**src/rtl/shift_add_mult4.sv**
```systemverilog
// shift_add_mult4: sequential shift-add unsigned multiplier.
// Drives the select of the upstream 2:1 operand mux: it captures the
// multiplicand (operand_sel=0) and then the multiplier (operand_sel=1) from
// din on two consecutive edges. It then runs WIDTH shift-add iterations and
// pulses done for one cycle with the 2*WIDTH-bit product.
//
// Handshake: start is a request level sampled only in IDLE. busy is high in
// every other state. done is a single-cycle pulse. product is valid from the
// done cycle on and holds until the next result or reset.
//
// Optional build macro ZERO_SKIP_EN: a zero operand seen in LOAD_B writes
// product=0 and jumps straight to DONE, skipping the CALC iterations.
module shift_add_mult4 #(
    parameter int WIDTH = 4,
    parameter int CNT_W = 3
) (
    input  logic               clk,
    input  logic               reset,
    input  logic               start,
    input  logic [WIDTH-1:0]   din,
    output logic               operand_sel,
    output logic               busy,
    output logic               done,
    output logic [2*WIDTH-1:0] product
);

    typedef enum logic [1:0] {
        IDLE   = 2'd0,
        LOAD_B = 2'd1,
        CALC   = 2'd2,
        DONE   = 2'd3
    } state_t;

    // The state register is the observation point for checkers; every
    // output below is decoded from it.
    state_t state;
    state_t state_next;

    logic [WIDTH-1:0] mcand;
    logic [WIDTH-1:0] mplier;
    logic [WIDTH-1:0] acc;
    logic [CNT_W-1:0] count;

    // One iteration: conditional add with the carry kept in the top bit.
    logic [WIDTH:0] sum;
    logic           last_iter;
    logic           zero_operand;

    assign sum       = {1'b0, acc} + ({1'b0, mcand} & {(WIDTH+1){mplier[0]}});
    assign last_iter = (count == CNT_W'(WIDTH - 1));

`ifdef ZERO_SKIP_EN
    assign zero_operand = (mcand == '0) || (din == '0);
`else
    assign zero_operand = 1'b0;
`endif

    // State register with synchronous reset.
    always_ff @(posedge clk) begin
        if (reset) begin
            state <= IDLE;
        end else begin
            state <= state_next;
        end
    end

    // Next-state logic.
    always_comb begin
        state_next = state;
        case (state)
            IDLE:    if (start) state_next = LOAD_B;
            LOAD_B:  state_next = zero_operand ? DONE : CALC;
            CALC:    if (last_iter) state_next = DONE;
            DONE:    state_next = IDLE;
            default: state_next = IDLE;
        endcase
    end

    // Outputs decoded from the state register only.
    always_comb begin
        operand_sel = 1'b0;
        busy        = 1'b0;
        done        = 1'b0;
        case (state)
            IDLE:    ;
            LOAD_B:  begin operand_sel = 1'b1; busy = 1'b1; end
            CALC:    busy = 1'b1;
            DONE:    begin busy = 1'b1; done = 1'b1; end
            default: ;
        endcase
    end

    // Datapath: operand capture, shift-add iterations and the product write.
    always_ff @(posedge clk) begin
        if (reset) begin
            mcand   <= '0;
            mplier  <= '0;
            acc     <= '0;
            count   <= '0;
            product <= '0;
        end else begin
            case (state)
                IDLE: begin
                    if (start) mcand <= din;
                end
                LOAD_B: begin
                    mplier <= din;
                    acc    <= '0;
                    count  <= '0;
                    if (zero_operand) product <= '0;
                end
                CALC: begin
                    // {acc,mplier} <= {sum,mplier} >> 1
                    acc    <= sum[WIDTH:1];
                    mplier <= {sum[0], mplier[WIDTH-1:1]};
                    count  <= count + CNT_W'(1);
                    if (last_iter) product <= {sum, mplier[WIDTH-1:1]};
                end
                default: ;
            endcase
        end
    end

endmodule

```
**config.mk**
```make
export PLATFORM = ihp-sg13g2
export DESIGN_NAME = shift_add_mult4
export DESIGN_NICKNAME = d
export VERILOG_FILES = /design/src/rtl/shift_add_mult4.sv
export SDC_FILE = /design/constraint.sdc
export NUM_CORES = 1
export LEC_CHECK = 0
export BUFFER_PORTS_ARGS = -buffer_cell sg13g2_buf_2
export CAP_MARGIN = 5
export CELL_PAD_IN_SITES_DETAIL_PLACEMENT = 1
export CELL_PAD_IN_SITES_GLOBAL_PLACEMENT = 1
export CORE_AREA = 24 24 95 105
export DETAILED_ROUTE_END_ITERATION = 16
export DIE_AREA = 0 0 119 129
export PLACE_DENSITY_LB_ADDON = 0.12
export SLEW_MARGIN = 20
export SYNTH_ARGS = -nofsm -noshare
export SYNTH_HDL_FRONTEND = slang
export SYNTH_SLANG_ARGS = --single-unit
```
**constraint.sdc**
```tcl
create_clock -name clk -period 2.1 [get_ports clk]
set_clock_uncertainty 0.1 [all_clocks]
set_input_delay 0.21 -clock clk [delete_from_list [all_inputs] [get_ports clk]]
set_output_delay 0.21 -clock clk [all_outputs]
set_load 0.03 [all_outputs]
```
**ihp-sg13g2_excerpts/config.mk**
```make
# Some lines of ihp-sg13g2/config.mk
# A value set with ?= is a default, which the design's own settings replace.
export DONT_USE_CELLS += \
sg13g2_lgcp_1 \
sg13g2_sighold \
sg13g2_slgcp_1 \
sg13g2_dfrbp_2
export MIN_ROUTING_LAYER    ?= Metal2
export MAX_ROUTING_LAYER    ?= Metal5
```
**ihp-sg13g2_excerpts/tech.lef**
```lef
# Some lines of ihp-sg13g2/lef/sg13g2_tech.lef
LAYER Metal1
  TYPE ROUTING ;
  DIRECTION HORIZONTAL ;
  PITCH 0.42 ;
  WIDTH 0.16 ;
END Metal1
LAYER Metal2
  TYPE ROUTING ;
  DIRECTION VERTICAL ;
  PITCH 0.48 ;
  WIDTH 0.20 ;
END Metal2
LAYER Metal3
  TYPE ROUTING ;
  DIRECTION HORIZONTAL ;
  PITCH 0.42 ;
  WIDTH 0.20 ;
END Metal3
LAYER Metal4
  TYPE ROUTING ;
  DIRECTION VERTICAL ;
  PITCH 0.48 ;
  WIDTH 0.20 ;
END Metal4
LAYER Metal5
  TYPE ROUTING ;
  DIRECTION HORIZONTAL ;
  PITCH 0.42 ;
  WIDTH 0.20 ;
END Metal5
# Some lines of ihp-sg13g2/lef/sg13g2_stdcell.lef
SITE CoreSite
  CLASS CORE ;
  SIZE 0.48 BY 3.78 ;
END CoreSite
```
**ihp-sg13g2_excerpts/setRC.tcl**
```tcl
# Some lines of ihp-sg13g2/setRC.tcl
# Resistance in kohm and capacitance in pF, per um of wire. Final timing uses extracted values instead.
set_layer_rc -layer Metal2 -resistance 2.53519E-03 -capacitance 1.69121E-04
set_layer_rc -layer Metal3 -resistance 1.54329E-03 -capacitance 1.82832E-04
set_layer_rc -layer Metal4 -resistance 6.31424E-04 -capacitance 1.66454E-04
set_layer_rc -layer Metal5 -resistance 6.84051E-04 -capacitance 8.57431E-05
set_wire_rc -signal -resistance 2.07259E-03 -capacitance 1.73072E-04
set_wire_rc -clock -resistance 2.48603E-03 -capacitance 1.44812E-04
```
**ihp-sg13g2_excerpts/cells.lib**
```liberty
/* An excerpt, not the whole library; the values are those that the flow read. Cells: for some kinds
   of gate, the type with the most instances after synthesis of the first run. It also covers part
   of the worst setup path after layout of the first run. Some of that path's arcs have their delay
   table, with only the index points near the path's slews and loads. The other tables are samples,
   cut to their first index points. Other cells, attributes and tables are omitted. */
/* ihp-sg13g2/lib/sg13g2_stdcell_typ_1p20V_25C.lib */
library (sg13g2_stdcell_typ_1p20V_25C) {
  delay_model : table_lookup;
  capacitive_load_unit (1,pf);
  leakage_power_unit : "1pW";
  time_unit : "1ns";
  voltage_unit : "1V";
  input_threshold_pct_fall : 50;
  input_threshold_pct_rise : 50;
  nom_temperature : 25;
  nom_voltage : 1.2;
  output_threshold_pct_fall : 50;
  output_threshold_pct_rise : 50;
  slew_lower_threshold_pct_fall : 20;
  slew_lower_threshold_pct_rise : 20;
  slew_upper_threshold_pct_fall : 80;
  slew_upper_threshold_pct_rise : 80;
  operating_conditions (sg13g2_stdcell_typ_1p20V_25C) {
    process : 1;
    temperature : 25;
    voltage : 1.2;
  }
  power_lut_template (POWER_7x7ds1) {
    variable_1 : input_transition_time;
    variable_2 : total_output_net_capacitance;
  }
  lu_table_template (TIMING_DELAY_7x7ds1) {
    variable_1 : input_net_transition;
    variable_2 : total_output_net_capacitance;
  }
  power_lut_template (passive_POWER_7x1ds1) {
    variable_1 : input_transition_time;
  }
  cell (sg13g2_a21oi_1) {
    area : 9.072;
    cell_leakage_power : 114.477;
    pin (Y) {
      direction : "output";
      function : "!((A1*A2)+B1)";
    }
    pin (A1) {
      direction : "input";
      capacitance : 0.00301392;
      rise_capacitance : 0.00298592;
      fall_capacitance : 0.00304192;
    }
    pin (A2) {
      direction : "input";
      capacitance : 0.00304949;
      rise_capacitance : 0.00309582;
      fall_capacitance : 0.00300316;
    }
    pin (B1) {
      direction : "input";
      capacitance : 0.00287829;
      rise_capacitance : 0.0029488;
      fall_capacitance : 0.00280779;
    }
  }
  cell (sg13g2_buf_1) {
    area : 7.2576;
    pin (X) {
      direction : "output";
      function : "A";
      timing () {
        related_pin : "A";
        timing_sense : positive_unate;
        timing_type : combinational;
        cell_rise (TIMING_DELAY_7x7ds1) {
          index_1 ("0.0966, 0.174");
          index_2 ("0.039, 0.0648");
          values ( \
            "0.192875, 0.26469", \
            "0.214343, 0.286279" \
          );
        }
      }
    }
    pin (A) {
      direction : "input";
      capacitance : 0.00226339;
      rise_capacitance : 0.00229273;
      fall_capacitance : 0.00223405;
    }
  }
  cell (sg13g2_buf_2) {
    area : 9.072;
    pin (X) {
      direction : "output";
      function : "A";
      timing () {
        related_pin : "A";
        timing_sense : positive_unate;
        timing_type : combinational;
        cell_rise (TIMING_DELAY_7x7ds1) {
          index_1 ("0.174, 0.3294");
          index_2 ("0.001, 0.0468, 0.078");
          values ( \
            "0.117733, 0.190429, 0.234213", \
            "0.152792, 0.229717, 0.272788" \
          );
        }
      }
    }
    pin (A) {
      direction : "input";
      capacitance : 0.00261926;
      rise_capacitance : 0.002663;
      fall_capacitance : 0.00257552;
    }
  }
  cell (sg13g2_dfrbpq_1) {
    area : 48.9888;
    cell_leakage_power : 510.516;
    pin (Q) {
      direction : "output";
      function : "IQ";
      timing () {
        related_pin : "CLK";
        timing_sense : non_unate;
        timing_type : rising_edge;
        cell_rise (TIMING_DELAY_7x7ds1) {
          index_1 ("0.0186, 0.0966, 0.174");
          index_2 ("0.0234, 0.039");
          values ( \
            "0.221556, 0.264872", \
            "0.259702, 0.303134", \
            "0.28525, 0.328671" \
          );
        }
      }
    }
    pin (CLK) {
      direction : "input";
      capacitance : 0.00276968;
      rise_capacitance : 0.00296935;
      fall_capacitance : 0.00253673;
      internal_power () {
        rise_power (passive_POWER_7x1ds1) {
          index_1 ("0.0186, 0.0966");
          values ( \
            "0.0110468, 0.0106605" \
          );
        }
      }
    }
    pin (D) {
      direction : "input";
      capacitance : 0.00141962;
      rise_capacitance : 0.00140953;
      fall_capacitance : 0.00142972;
    }
    pin (RESET_B) {
      direction : "input";
      capacitance : 0.00508666;
      rise_capacitance : 0.00509659;
      fall_capacitance : 0.00507838;
    }
    ff (IQ,IQN) {
      clear : "RESET_B'";
      clocked_on : "CLK";
      next_state : "D";
    }
  }
  cell (sg13g2_inv_2) {
    area : 7.2576;
    pin (Y) {
      direction : "output";
      function : "!(A)";
      timing () {
        related_pin : "A";
        timing_sense : negative_unate;
        timing_type : combinational;
        cell_fall (TIMING_DELAY_7x7ds1) {
          index_1 ("0.174, 0.3294");
          index_2 ("0.001, 0.0468");
          values ( \
            "0.0429622, 0.15119", \
            "0.0539328, 0.201876" \
          );
        }
      }
    }
    pin (A) {
      direction : "input";
      capacitance : 0.00567488;
      rise_capacitance : 0.0057764;
      fall_capacitance : 0.00557335;
    }
  }
  cell (sg13g2_nand2_1) {
    area : 7.2576;
    cell_leakage_power : 81.2456;
    pin (Y) {
      direction : "output";
      function : "!(A*B)";
      internal_power () {
        related_pin : "B";
        rise_power (POWER_7x7ds1) {
          index_1 ("0.0186, 0.0966, 0.174");
          index_2 ("0.001, 0.0234, 0.039");
          values ( \
            "0.00191815, 0.00206323, 0.00203896", \
            "0.00176814, 0.00192937, 0.00193448", \
            "0.00188254, 0.00186873, 0.00190522" \
          );
        }
      }
    }
    pin (A) {
      direction : "input";
      capacitance : 0.00288593;
      rise_capacitance : 0.00292764;
      fall_capacitance : 0.00284422;
    }
    pin (B) {
      direction : "input";
      capacitance : 0.00297812;
      rise_capacitance : 0.00309603;
      fall_capacitance : 0.0028602;
    }
  }
  cell (sg13g2_nor2_1) {
    area : 7.2576;
    pin (Y) {
      direction : "output";
      function : "!(A+B)";
      timing () {
        related_pin : "B";
        timing_sense : negative_unate;
        timing_type : combinational;
        cell_rise (TIMING_DELAY_7x7ds1) {
          index_1 ("0.0966, 0.174");
          index_2 ("0.001, 0.0234, 0.039");
          values ( \
            "0.0583183, 0.203188, 0.293381", \
            "0.0706742, 0.236449, 0.327929" \
          );
        }
      }
    }
    pin (A) {
      direction : "input";
      capacitance : 0.00304068;
      rise_capacitance : 0.00301218;
      fall_capacitance : 0.00306918;
    }
    pin (B) {
      direction : "input";
      capacitance : 0.00291906;
      rise_capacitance : 0.00299277;
      fall_capacitance : 0.00284534;
    }
  }
  cell (sg13g2_o21ai_1) {
    area : 9.072;
    cell_leakage_power : 126.64;
    pin (Y) {
      direction : "output";
      function : "!((A1+A2)*B1)";
    }
    pin (A1) {
      direction : "input";
      capacitance : 0.00337155;
      rise_capacitance : 0.00346418;
      fall_capacitance : 0.00327892;
    }
    pin (A2) {
      direction : "input";
      capacitance : 0.0033406;
      rise_capacitance : 0.00352754;
      fall_capacitance : 0.00315366;
    }
    pin (B1) {
      direction : "input";
      capacitance : 0.00320963;
      rise_capacitance : 0.00329962;
      fall_capacitance : 0.00311964;
    }
  }
}
```
; Yosys cells after proc, flatten, opt, wreduce, memory -nomap -nowiden
; Index checks and enable logic that the tools add are counted.
[word_totals]
reg_bits = 25
wordCells = 30
[classes]
add_sub_neg = 2
n_eq_ne = 6
n_mux = 9
bitwise_logic = 1
reduce_logical = 6
[op_table]
columns = operator, n
row1 = $pmux 4 s2, 2
row2 = $pmux 2 s4, 1
row3 = $pmux 3 s2, 1
row4 = $reduce_and 2->1, 3
row5 = $add 4x5->5, 1
row6 = $and 4x5->5, 1
row7 = $eq 2x2->1 const B, 2
row8 = $mux 2, 2
row9 = $ne 2x2->1 const B, 2
row10 = $add 3x1->3 const B, 1
row11 = $eq 3x2->1 const B, 1
row12 = $mux 1, 3
row13 = $reduce_or 3->1, 1
row14 = $eq 2x1->1 const B, 1
row15 = $logic_not 2->1, 1
row16 = $reduce_bool 2->1, 1

; Longest topological paths before layout
; Gate-level depths: netlist of the first run.
[depth]
depth_word = 3
depth_mapped = 7

; Worst setup path before layout of the first run
; Ideal clock, no wire load.
[synth_timing]
kind = register to register
from = register state[0]
to = register acc[2]
setup_ns = 0.126
arrival_time_ns = 0.890
path_slack_ns = 0.984
stages_incl_launch_ff = 7
synth_period_minus_slack_ns = 1.116
path_cell_list = dfrbpq_1 -> buf_8 -> inv_2 -> nor2_1 -> nor2_1 -> nand3_1 -> nand3_1
[synth_via]
elab_chain_len = 2
[synth_rtl]
columns = element, line
row1 = "start, declared", 36  ; state_t state;
row2 = "start signal, assigned", 63  ; state <= state_next;
row3 = $eq 2x2->1 / $eq 2x1->1 (equally long branches), 102  ; case (state)
row4 = $pmux 4 s2 / $reduce_bool 2->1 (equally long branches), --
row5 = "end signal, assigned", 114  ; acc <= sum[WIDTH:1];
row6 = "end, declared", 41  ; logic [WIDTH-1:0] acc;
; Parallel ways exist; a longest one is shown, timed or not.
; A chain may end at the register's enable or synchronous reset.

; Final worst setup path of the first run
[layout_timing]
from = register state[0]
to = output port operand_sel
[layout_via]
elab_chain_len = 2
[layout_rtl]
columns = element, line
row1 = $eq 2x1->1, 84  ; case (state)
row2 = $mux 1, 84
row3 = "end, declared", 21  ; output logic operand_sel,
; No other way between the ends.

; The excerpt's cells in the synthesized netlist of the first run
[synth_cell_usage]
columns = lib_cell, n, area_um2
row1 = nand2_1, 30, 217.7
row2 = dfrbpq_1, 25, 1224.7
row3 = a21oi_1, 22, 199.6
row4 = o21ai_1, 17, 154.2
row5 = nor2_1, 17, 123.4
row6 = buf_1, 4, 29.0
row7 = buf_2, 2, 18.1
row8 = inv_2, 1, 7.3
row9 = types not in the excerpt (24), 60, 625.8
row10 = all cells, 178, 2599.8

; Cell delays on the worst setup path of the routed design of the first run
; Extracted parasitics: loads include the wires, and delays are computed at the effective capacitance, not at the whole load.
[layout_path_start]
kind = register to output
launch_clock_arrival_ns = 0.2003
[layout_path_arcs]
columns = lib_cell, pins, edges, wire_delay_in_ns, in_slew_ns, fanout, load_cap_pF, cell_delay_ns, t_out_ns
row1 = dfrbpq_1, CLK->Q, rise->rise, 0.0000, 0.0522, 7, 0.0302, 0.2567, 0.4570
row2 = buf_1, A->X, rise->rise, 0.0002, 0.1281, 8, 0.0453, 0.2185, 0.6758
row3 = inv_2, A->Y, rise->fall, 0.0011, 0.1895, 8, 0.0350, 0.1272, 0.8040
row4 = nor2_1, B->Y, fall->rise, 0.0004, 0.1010, 5, 0.0228, 0.2010, 1.0054
row5 = buf_2, A->X, rise->rise, 0.0003, 0.2079, 1, 0.0355, 0.1804, 1.1860
[layout_capture]
arrival_time_ns = 1.1867
required_ns = 1.7900
path_slack_ns = 0.6033

==> metrics.md, run 1 <==
| Metric | Value |
|---|---|
| Vias per cell | `6.07` |
| Number of cells in the design after placement | `221` |
| Critical Path Sink Type | `output port` |
| Setup repair after global routing missed its margin | `false` |
| Sink Count | `25` |
| Wire length of the first global-routing pass | `roughly 9200 um` |
| Critical R2R Capture | `acc[2]` |
| Type of origin of the critical path | `register` |
| Routability-driven placement congestion ratio | `0.491` |
| Max-cap viol count | `0` |
| Accumulated negative setup slack | `0 ps` |
| Core area | `5330 sq um` |
| Tapcells inserted | `0` |
| Insertion delay of the later-clocked pin in the worst-skew pair | `200 ps` |
| Warning count from the yosys run | `1` |
| Diodes inserted | `0` |
| Worst IR drop on VDD | `1.95 mV` |
| F_max | `668 MHz` |
| CTS H-tree lvls | `2` |
| CP max FO | `8` |
| DRC viols | `0` |
| Seq. cell area | `1220 sq um` |
| Via count of the routed design | `around 1400` |
| Count of input and output buffers | `17` |
| Pwr dens | `315 nW/um^2` |
| I/O Pins | `18` |
| Top library cells by usage in the layout, fill and taps aside | `sg13g2_nand2_1, sg13g2_dfrbpq_1, sg13g2_tiehi, sg13g2_a21oi_1` |
| Post-route fraction of the period consumed by the critical path | `0.713` |
| Vias in the first global route | `1395` |
| Die height | `129 um` |
| Final wirelength | `5800 um` |
| Share of final-layout standard cells stronger than drive strength 1 | `0.122` |
| Initial antenna violation count | `0` |
| Core Rows | `20` |
| Count of fill cells added during filler insertion | `420` |
| Post-synth cell types | `32` |
| CTS tree | `built` |
| Number of cells on the worst reg-to-reg path | `6` |
| Initial core utilization | `0.487` |
| Worst hold slack after final layout | `around 91 ps` |
| Number of cells produced by synthesis | `~180` |
| Slew headroom | `0.867` |
| Net total in the final layout | `235` |
| Metal3 Wirelength | `2460 um` |
| Worst Path Arrival | `1190 ps` |
| Root buffer cell | `sg13g2_buf_4` |
| Clock transition at the register clock pins on the worst setup and hold paths after CTS | `50 ps` |
| Count of instances resized after the clock tree is built | `0` |
| Leak pwr | `0.126 uW` |
| Number of iterations in the first detailed-routing pass | `4` |
| Average cell area after synthesis | `14.6 sq um` |
| Family with the most delay on the worst path | `buffers and inverters` |
| Area occupied by multi-input gates | `1250 sq um` |
| Area growth from synthesis to final layout | `15.8%` |
| Register-to-register setup slack | `about 690 ps` |
| Highest cell delay on the worst timing path | `260 ps` |
| Cell Count, Final, Fillers Out | `229` |
| Flip-flop and latch count after synthesis | `25` |
| Routed wire length per instance | `25.3 um` |
| CTS Hold Bufs | `0` |
| Total of endpoints with negative setup slack in the final report | `0` |
| Most frequent standard cell in the layout excluding fill and tap cells | `sg13g2_nand2_1` |
| Part of the Yosys area used for sequential elements | `0.471` |
| Class of the tightest hold or removal check | `input port to register` |
| Number of max-fanout violations in the final report | `0` |
| Worst path cell trace | `buf_1, inv_2, nor2_1, buf_2` |
| Worst setup endpoint | `operand_sel` |
| Fin. max-slew vios | `0` |
| Cell with the largest stage delay on the worst path | `sg13g2_dfrbpq_1` |
| Data required time at the worst endpoint | `1790 ps` |
| Outcome | `finished clean` |
| Crit Reg-Reg Startpoint | `state[0]` |
| Count of buffers added by post-CTS timing repair for setup | `0` |
| Routed length on Metal2 | `3120 um` |
| Longest Clk Path Bufs | `2` |
| Clock buffer count from CTS | `5` |
| Fin crit period | `between 1000 and 1500 ps` |
| Pin slew with the least headroom to its limit | `between 300 and 400 ps` |
| Launching element of the worst setup path | `state[0]` |
| Routed wl Metal4 | `227 um` |
| Count of endpoints failing hold in the final timing report | `0` |
| Syn Std Cell Area | `2600 sq um` |
| Class of the most critical setup path | `register to output port` |
| Die area | `about 15000 sq um` |
| GRT Residual Overflow | `0` |
| Final standard cell utilization of the core | `0.565` |
| Maximum number of pins on one net before global-route repair | `9` |
| Die extent in x | `119 um` |
| CP bufs+invs | `3` |
| Number of DRC violations after detailed-routing iteration 0 | `63` |
| Total power consumption of the routed design | `approximately 950 uW` |
| Total GRT Usage | `0.0558` |
| Critical path depth | `4` |
| DP Wirelength | `roughly 4700 um` |
| ANT nets after route | `0` |
kinds of logic (layout without fill, tap and decap cells):
logic type | after synthesis | in the layout | share of synthesized area
other cells | 1 | 25 | 0.00279
xor+xnor | 4 | 4 | 0.0223
compound gates | 48 | 48 | 0.177
simple gates | 86 | 86 | 0.282
flops | 25 | 25 | 0.471
buf+inv | 14 | 41 | 0.0447
tightest hold or removal path: cells and delay by family:
kind	cells	cell delay (ps)
AND/OR/NAND/NOR	1	30
buffers and inverters	1	60
AO/OA/AOI/OAI	1	50
cells in the mapped netlist, drive strengths merged:
cell | number | share of area
or3 | 1 | 0.0049
buf | 7 | 0.027
dfrbpq | 25 | 0.47
xor2 | 3 | 0.017
nand4 | 4 | 0.017
nor2b | 2 | 0.0070
xnor2 | 1 | 0.0056
a22oi | 5 | 0.021
and2 | 8 | 0.029
nand2b | 2 | 0.0070
tiehi | 1 | 0.0028
nor3 | 8 | 0.031
nor2 | 18 | 0.052
inv | 7 | 0.017
o21ai | 17 | 0.059
and3 | 1 | 0.0049
nor4 | 3 | 0.013
nand3 | 5 | 0.017
a221oi | 1 | 0.0056
or4 | 1 | 0.0056
nand2 | 31 | 0.088
a21o | 3 | 0.015
or2 | 2 | 0.0070
a21oi | 22 | 0.077
cell type report:
type	count	area share
multi-input cells	138	0.416
flip-flops and latches	25	0.407
repair buffers	26	0.0729
tie cells	25	0.0602
clock buffers	5	0.0241
inverters	7	0.0151
clock inverters	3	0.00542
registers in the layout, indices dropped and copies added, names as in the netlist:
signal	flops
count	3
product	8
mcand	4
mplier	4
acc	4
state	2
where the power goes:
part,total (uW),internal (uW),switching (uW)
Combinational,71.2,20.1,51.0
Clock,209,92.6,117
Sequential,667,658,9.75
metal layers:
metal   track usage  vias up  share of wire
Metal1            -      711              -
Metal2        0.149      641           0.54
Metal3       0.0829       38           0.42
Metal4            0        0          0.039
Metal5            0        -              0
how the worst min path moves through the flow:
stage | to | depth (start not counted) | slack (ps) | from
floorplan | product[0] | 2 | 180 | mplier[1]
global placement | mplier[0] | 2 | 190 | mplier[0]
detailed placement | product[2] | 2 | 200 | product[2]
CTS | mcand[0] | 3 | 90 | din[0]
global route | product[3] | 2 | 90 | reset
finish | mcand[0] | 3 | 90 | din[0]
through the flow:
stage	setup WS (ps)	area, sq um
floorplan	984	2770
global placement	815	2920
detailed placement	720	2920
CTS	597	3010
global route	498	3010
finish	603	3010
No activity file was read; power rests on OpenSTA's default activity.
==> run 2: changes to the inputs <==
CORE_AREA = 24 24 101 112   (was 24 24 95 105)
DIE_AREA = 0 0 125 136   (was 0 0 119 129)
clock period = 1.33 ns   (was 2.1 ns; I/O delays follow)
==> run 2 against run 1 <==
Die area is 11% higher. Final cell count is 0.87% higher. Global-route usage is 0.63 points lower. Clock power is 56% higher. Non-clock buffer count is 2 higher. Register-to-register slack worse by 600 ps. Power is 58% higher. First-iteration DRC count is 51% higher. Largest cell class unchanged.
==> metrics.md, run 2 (synthesis gave the netlist of run 1 again) <==
| Metric | Value |
|---|---|
| Fin worst setup slack | `87.2 ps (-516 ps)` |
| Class of the most critical setup path | `register to register` |
| Final instance area | `3030 sq um (+0.54%)` |
| Pin slew with the least headroom to its limit | `326 ps (-8.16 ps)` |
| Count of buffers added by post-CTS timing repair for setup | `0 (unchanged)` |
| Type of origin of the critical path | `register` |
| Die extent in x | `125 um (+5.0%)` |
| Worst-case setup slack after placement | `111 ps (-609 ps)` |
| DP Wirelength | `4460 um (-4.1%)` |
| Net total in the final layout | `237 (+0.85%)` |
| CP bufs+invs | `0 (-3)` |
| Longest Clk Path Bufs | `2 (unchanged)` |
| Wire length of the first global-routing pass | `9230 um (+0.71%)` |
| Pwr dens | `493 nW/um^2 (+57%)` |
| F_max | `805 MHz` |
| Cell with the largest stage delay on the worst path | `sg13g2_a221oi_1` |
| Total GRT Usage | `0.0495 (-0.00629)` |
| Post-route fraction of the period consumed by the critical path | `0.934` |
| Flip-flop count of the largest register after layout | `8 (unchanged)` |
| GRT Residual Overflow | `0 (unchanged)` |
| CTS tree | `built` |
| CP max FO | `6 (-2)` |
| Area growth from synthesis to final layout | `16.5%` |
| Setup repair after global routing missed its margin | `false` |
| Tapcells inserted | `0 (unchanged)` |
| Data required time at the worst endpoint | `1320 ps (-470 ps)` |
| Clock transition at the register clock pins on the worst setup and hold paths after CTS | `50 ps (about the same)` |
| I/O Pins | `18 (unchanged)` |
| DRC viols | `0 (unchanged)` |
| Routed length on Metal2 | `3120 um (-0.13%)` |
| Cell mode on critical path | `sg13g2_nor4_1` |
| Top library cells by usage in the layout, fill and taps aside | `sg13g2_nand2_1, sg13g2_dfrbpq_1, sg13g2_tiehi, sg13g2_a21oi_1, sg13g2_buf_2` |
| Root buffer cell | `sg13g2_buf_4` |
| Final standard cell utilization of the core | `0.474 (-0.0905)` |
| Slew headroom | `0.870 (+0.00326)` |
| Class of the tightest hold or removal check | `input port to register` |
| Accumulated negative setup slack | `0 ps (unchanged)` |
| Diodes inserted | `0 (unchanged)` |
| Metal3 Wirelength | `2530 um (+3.2%)` |
| Vias per cell | `5.84 (-3.9%)` |
| ANT nets after route | `0 (unchanged)` |
| Placed Area | `2940 sq um (+0.56%)` |
| Via count of the routed design | `1348 (-3.0%)` |
| Core Rows | `22 (+10%)` |
| Count of endpoints failing hold in the final timing report | `0 (unchanged)` |
| Fin crit period | `between 1000 and 1500 ps` |
| Die area | `17000 sq um (+11%)` |
| Total of endpoints with negative setup slack in the final report | `0 (unchanged)` |
| Initial core utilization | `0.407 (-0.0803)` |
| Core area | `6390 sq um (+20%)` |
| Number of max-fanout violations in the final report | `0 (unchanged)` |
| Die height | `136 um (+5.4%)` |
| Clock buffer count from CTS | `5 (unchanged)` |
| Critical Path Sink Type | `register` |
| Vias in the first global route | `1461 (+4.7%)` |
| Maximum number of pins on one net before global-route repair | `9 (unchanged)` |
| Count of instances resized after the clock tree is built | `0 (unchanged)` |
| Routability-driven placement congestion ratio | `0.476 (-3.2%)` |
| Routed wl Metal4 | `95 um (-58%)` |
| Number of DRC violations after detailed-routing iteration 0 | `95 (+51%)` |
| Insertion delay of the later-clocked pin in the worst-skew pair | `200 ps (about the same)` |
| Final wirelength | `5750 um (-1.0%)` |
| Max-cap viol count | `0 (unchanged)` |
| Number of cells in the design after placement | `223 (+0.90%)` |
| Worst Path Arrival | `1230 ps (+40 ps)` |
| Initial antenna violation count | `0 (unchanged)` |
| CTS H-tree lvls | `2 (unchanged)` |
| Outcome | `finished clean` |
| CTS Hold Bufs | `0 (unchanged)` |
| Number of iterations in the first detailed-routing pass | `4 (unchanged)` |
| Leak pwr | `0.192 uW (+53%)` |
| Family with the most delay on the worst path | `simple AND/OR/NAND/NOR gates` |
| Most flop-heavy register | `product` |
| Most frequent standard cell in the layout excluding fill and tap cells | `sg13g2_nand2_1` |
| Fin. max-slew vios | `0 (unchanged)` |
| Count of input and output buffers | `17 (unchanged)` |
| Share of final-layout standard cells stronger than drive strength 1 | `0.126 (+0.00327)` |
| Highest cell delay on the worst timing path | `290 ps (+30 ps)` |
| Sink Count | `25 (unchanged)` |
| Cell Count, Final, Fillers Out | `231 (+0.87%)` |
| Worst path cell trace | `or2_1, a221oi_1, nor4_1, nor4_1, nor3_1` |
| Routed wire length per instance | `24.9 um (-1.9%)` |
| Worst IR drop on VDD | `3.30 mV (+69%)` |
[run 2: path summary, 6_finish.rpt]
path	endpoint	slack, ps	cells after the start	startpoint
max	product[6]	90	5	mcand[1]
max reg2reg	product[6]	90	5	mcand[1]
min reg2reg	product[2]	210	2	product[2]
min	mcand[1]	10	3	din[1]
[run 2: routing by layer]
metal | vias to the layer above | global-route usage | part of all wire
Metal2 | 615 | 0.129 | 0.54
Metal5 | - | 0 | 0
Metal3 | 20 | 0.0761 | 0.44
Metal1 | 713 | - | -
Metal4 | 0 | 0 | 0.017
[run 2: cell type report]
cell class | instances | area [sq um]
inverters | 7 | 45.4
tie cells | 25 | 181
multi-input cells | 138 | 1250
clock inverters | 3 | 16.3
repair buffers | 28 | 236
flip-flops and latches | 25 | 1220
fillers | 488 | 3360
clock buffers | 5 | 72.6
[run 2: worst min-delay path: stages]
cell and delay (ps):
sg13g2_buf_2 70, sg13g2_nand2_1 30, sg13g2_a21oi_1 50
[run 2: where the power goes]
part	switching (uW)	total (uW)	internal, uW
Clock	179	325	146
Sequential	17.4	1060	1040
Combinational	79.8	113	32.9
Total	276	1490	1220
[run 2: per-stage QoR]
step	hold WS, ps	total power, uW
2_1_floorplan	139	1140
3_3_place_gp	189	1180
3_5_place_dp	197	1180
4_1_cts	6.72	1500
5_1_grt	6.00	1550
6_report	13.0	1490
==> run 3: changes to the inputs <==
SETUP_SLACK_MARGIN = 0.2   (was default)
==> run 3 against run 2 <==
Cell area up 5.3%. Clock-buffer cell count unchanged. Via count up 5.3%. Power up 0.84%. Global-route usage is 0.078 points higher. Utilization grew 2.5 points. Largest power group unchanged.
==> metrics.md, run 3 (synthesis gave the netlist of run 1 again) <==
| Metric | Value |
|---|---|
| Clock transition at the register clock pins on the worst setup and hold paths after CTS | `50 ps (about the same)` |
| Clock buffer count from CTS | `5 (unchanged)` |
| Diodes inserted | `0 (unchanged)` |
| Insertion delay of the later-clocked pin in the worst-skew pair | `200 ps (about the same)` |
| Total power consumption of the routed design | `1510 uW (+0.84%)` |
| Via count of the routed design | `1420 (+5.3%)` |
| DRC viols | `0 (unchanged)` |
| Worst Path Arrival | `1100 ps (-130 ps)` |
| Initial core utilization | `0.407 (unchanged)` |
| Net switching power | `280 uW (+1.5%)` |
| Number of stages on the worst hold path | `3 (unchanged)` |
| DP Wirelength | `4460 um (unchanged)` |
| Worst IR drop on VDD | `4.07 mV (+23%)` |
| Data required time at the worst endpoint | `1320 ps (about the same)` |
| Fraction of power consumed by combinational cells | `0.082 (+0.007)` |
| CTS tree | `built` |
| Fin. max-slew vios | `0 (unchanged)` |
| Root buffer cell | `sg13g2_buf_4` |
| Count of input and output buffers | `17 (unchanged)` |
| CP max FO | `6 (unchanged)` |
| Total GRT Usage | `0.0502 (+0.000782)` |
| Vias in the first global route | `1495 (+2.3%)` |
| Type of origin of the critical path | `register` |
| Vias per cell | `5.89 (+0.97%)` |
| Internal power component | `1230 uW (+0.69%)` |
| Area growth from synthesis to final layout | `22.7%` |
| Wire length of the first global-routing pass | `9400 um (+1.8%)` |
| Slew headroom | `0.906 (+0.0363)` |
| I/O Pins | `18 (unchanged)` |
| Sequential power share | `0.703 (-0.004)` |
| Longest Clk Path Bufs | `2 (unchanged)` |
| Count of endpoints failing hold in the final timing report | `0 (unchanged)` |
| CTS Hold Bufs | `0 (unchanged)` |
| Accumulated negative setup slack | `0 ps (unchanged)` |
| Count of fill cells added during filler insertion | `484 (-0.82%)` |
| Class of the most critical setup path | `register to register` |
| Pwr dens | `472 nW/um^2 (-4.3%)` |
| Flip-flop count of the largest register after layout | `8 (unchanged)` |
| Tapcells inserted | `0 (unchanged)` |
| Post-route fraction of the period consumed by the critical path | `0.835 (-0.0999)` |
| Hold Path Origin | `din[2]` |
| Critical Path Sink Type | `register` |
| Class of the tightest hold or removal check | `input port to register` |
| Outcome | `finished clean` |
| Cell Count, Final, Fillers Out | `241 (+4.3%)` |
| F_max | `901 MHz (+12%)` |
| Number of cells on the worst reg-to-reg path | `6 (+1)` |
| Worst hold endpoint | `mcand[2]` |
| Total of endpoints with negative setup slack in the final report | `0 (unchanged)` |
| Number of cells in the design after placement | `223 (unchanged)` |
| Sink Count | `25 (unchanged)` |
| Core Rows | `22 (unchanged)` |
| Routability-driven placement congestion ratio | `0.476 (unchanged)` |
| Die height | `136 um (unchanged)` |
| Top library cells by usage in the layout, fill and taps aside | `sg13g2_nand2_1, sg13g2_tiehi, sg13g2_buf_2, sg13g2_a21oi_1, sg13g2_dfrbpq_1` |
| Most flop-heavy register | `product` |
| Crit Reg-Reg Startpoint | `mcand[1]` |
| Routed wire length per instance | `25.2 um (+1.5%)` |
| Leak pwr | `0.183 uW (-5.0%)` |
| GRT Residual Overflow | `0 (unchanged)` |
| Die area | `17000 sq um (unchanged)` |
| Core area | `6390 sq um (unchanged)` |
| Max-cap viol count | `0 (unchanged)` |
| Number of max-fanout violations in the final report | `0 (unchanged)` |
| Number of DRC violations after detailed-routing iteration 0 | `93 (-2.1%)` |
| Critical R2R Capture | `product[6]` |
| Most frequent standard cell in the layout excluding fill and tap cells | `sg13g2_nand2_1` |
| Switch share | `0.186 (+0.00124)` |
| Maximum number of pins on one net before global-route repair | `9 (unchanged)` |
| Initial antenna violation count | `0 (unchanged)` |
| Net total in the final layout | `247 (+4.2%)` |
| ANT nets after route | `0 (unchanged)` |
| Fin crit period | `1110 ps (-133 ps)` |
| CTS H-tree lvls | `2 (unchanged)` |
| Die extent in x | `125 um (unchanged)` |
| Part of the power in the clock network | `0.215 (-0.003)` |
| Pin slew with the least headroom to its limit | `235 ps (-90.9 ps)` |
| Final wirelength | `6090 um (+5.9%)` |
| Setup repair after global routing missed its margin | `true` |
| Share of final-layout standard cells stronger than drive strength 1 | `0.216 (+0.0902)` |
| Register-to-register setup slack | `220 ps (+130 ps)` |
| Number of iterations in the first detailed-routing pass | `4 (unchanged)` |
## run 3: cell count changes in the layout (fill, tap and decap cells not counted), sizes merged
| cell | delta |
|---|---|
| buf | +10 |
## run 3: metrics by stage
step | instance area (sq um) | hold slack [ps] | worst slack [ps] | utilization
finish | 3190 | 13.2 | 220 | 0.499
detailed placement | 2940 | 197 | 111 | 0.460
CTS | 3090 | 6.71 | 127 | 0.484
global placement | 2940 | 189 | 141 | 0.460
floorplan | 2770 | 139 | 214 | -
global route | 3190 | 3.24 | 161 | 0.499
## run 3: layout make-up
cell class	count	area, sq um	area share
inverters	7	45.4	0.0142
clock buffers	5	72.6	0.0228
tie cells	25	181	0.0569
repair buffers	38	321	0.101
flip-flops and latches	25	1240	0.388
clock inverters	3	16.3	0.00512
multi-input cells	138	1320	0.412
## run 3: power groups by stage
stage,clock network [uW],registers [uW],logic [uW]
final,323,1060,124
after global routing,365,1060,139
after CTS,333,1060,116
after detailed placement,0,1070,112
after global placement,0,1070,109
after floorplan,0,1060,78.2
## run 3: what timing repair did
action,CTS,global route
endpoints found under the setup margin,17,12
gates resized for setup,8,12
pin swaps,4,12
setup buffers,4,6
## run 3: how the worst max path moves through the flow
stage | from | to
after global routing | state[0] | done
final | mcand[1] | product[6]
after detailed placement | state[1] | mplier[2]
after floorplan | state[0] | acc[2]
after global placement | acc[0] | product[7]
after CTS | state[0] | done
## run 3: layer usage
metal	wire, um	GRT usage	up-vias	part of all wire
Metal5	0	0	-	0
Metal2	3290	0.130	668	0.54
Metal4	127	0.00225	0	0.021
Metal3	2670	0.0761	18	0.44
Metal1	-	-	734	-
## run 3: worst max-delay path: stages (launching register included)
cell	delay (ps)
sg13g2_dfrbpq_2	220
sg13g2_or2_1	110
sg13g2_a221oi_1	130
sg13g2_buf_2	150
sg13g2_nor4_2	60
sg13g2_nor4_2	160
sg13g2_nor3_2	70
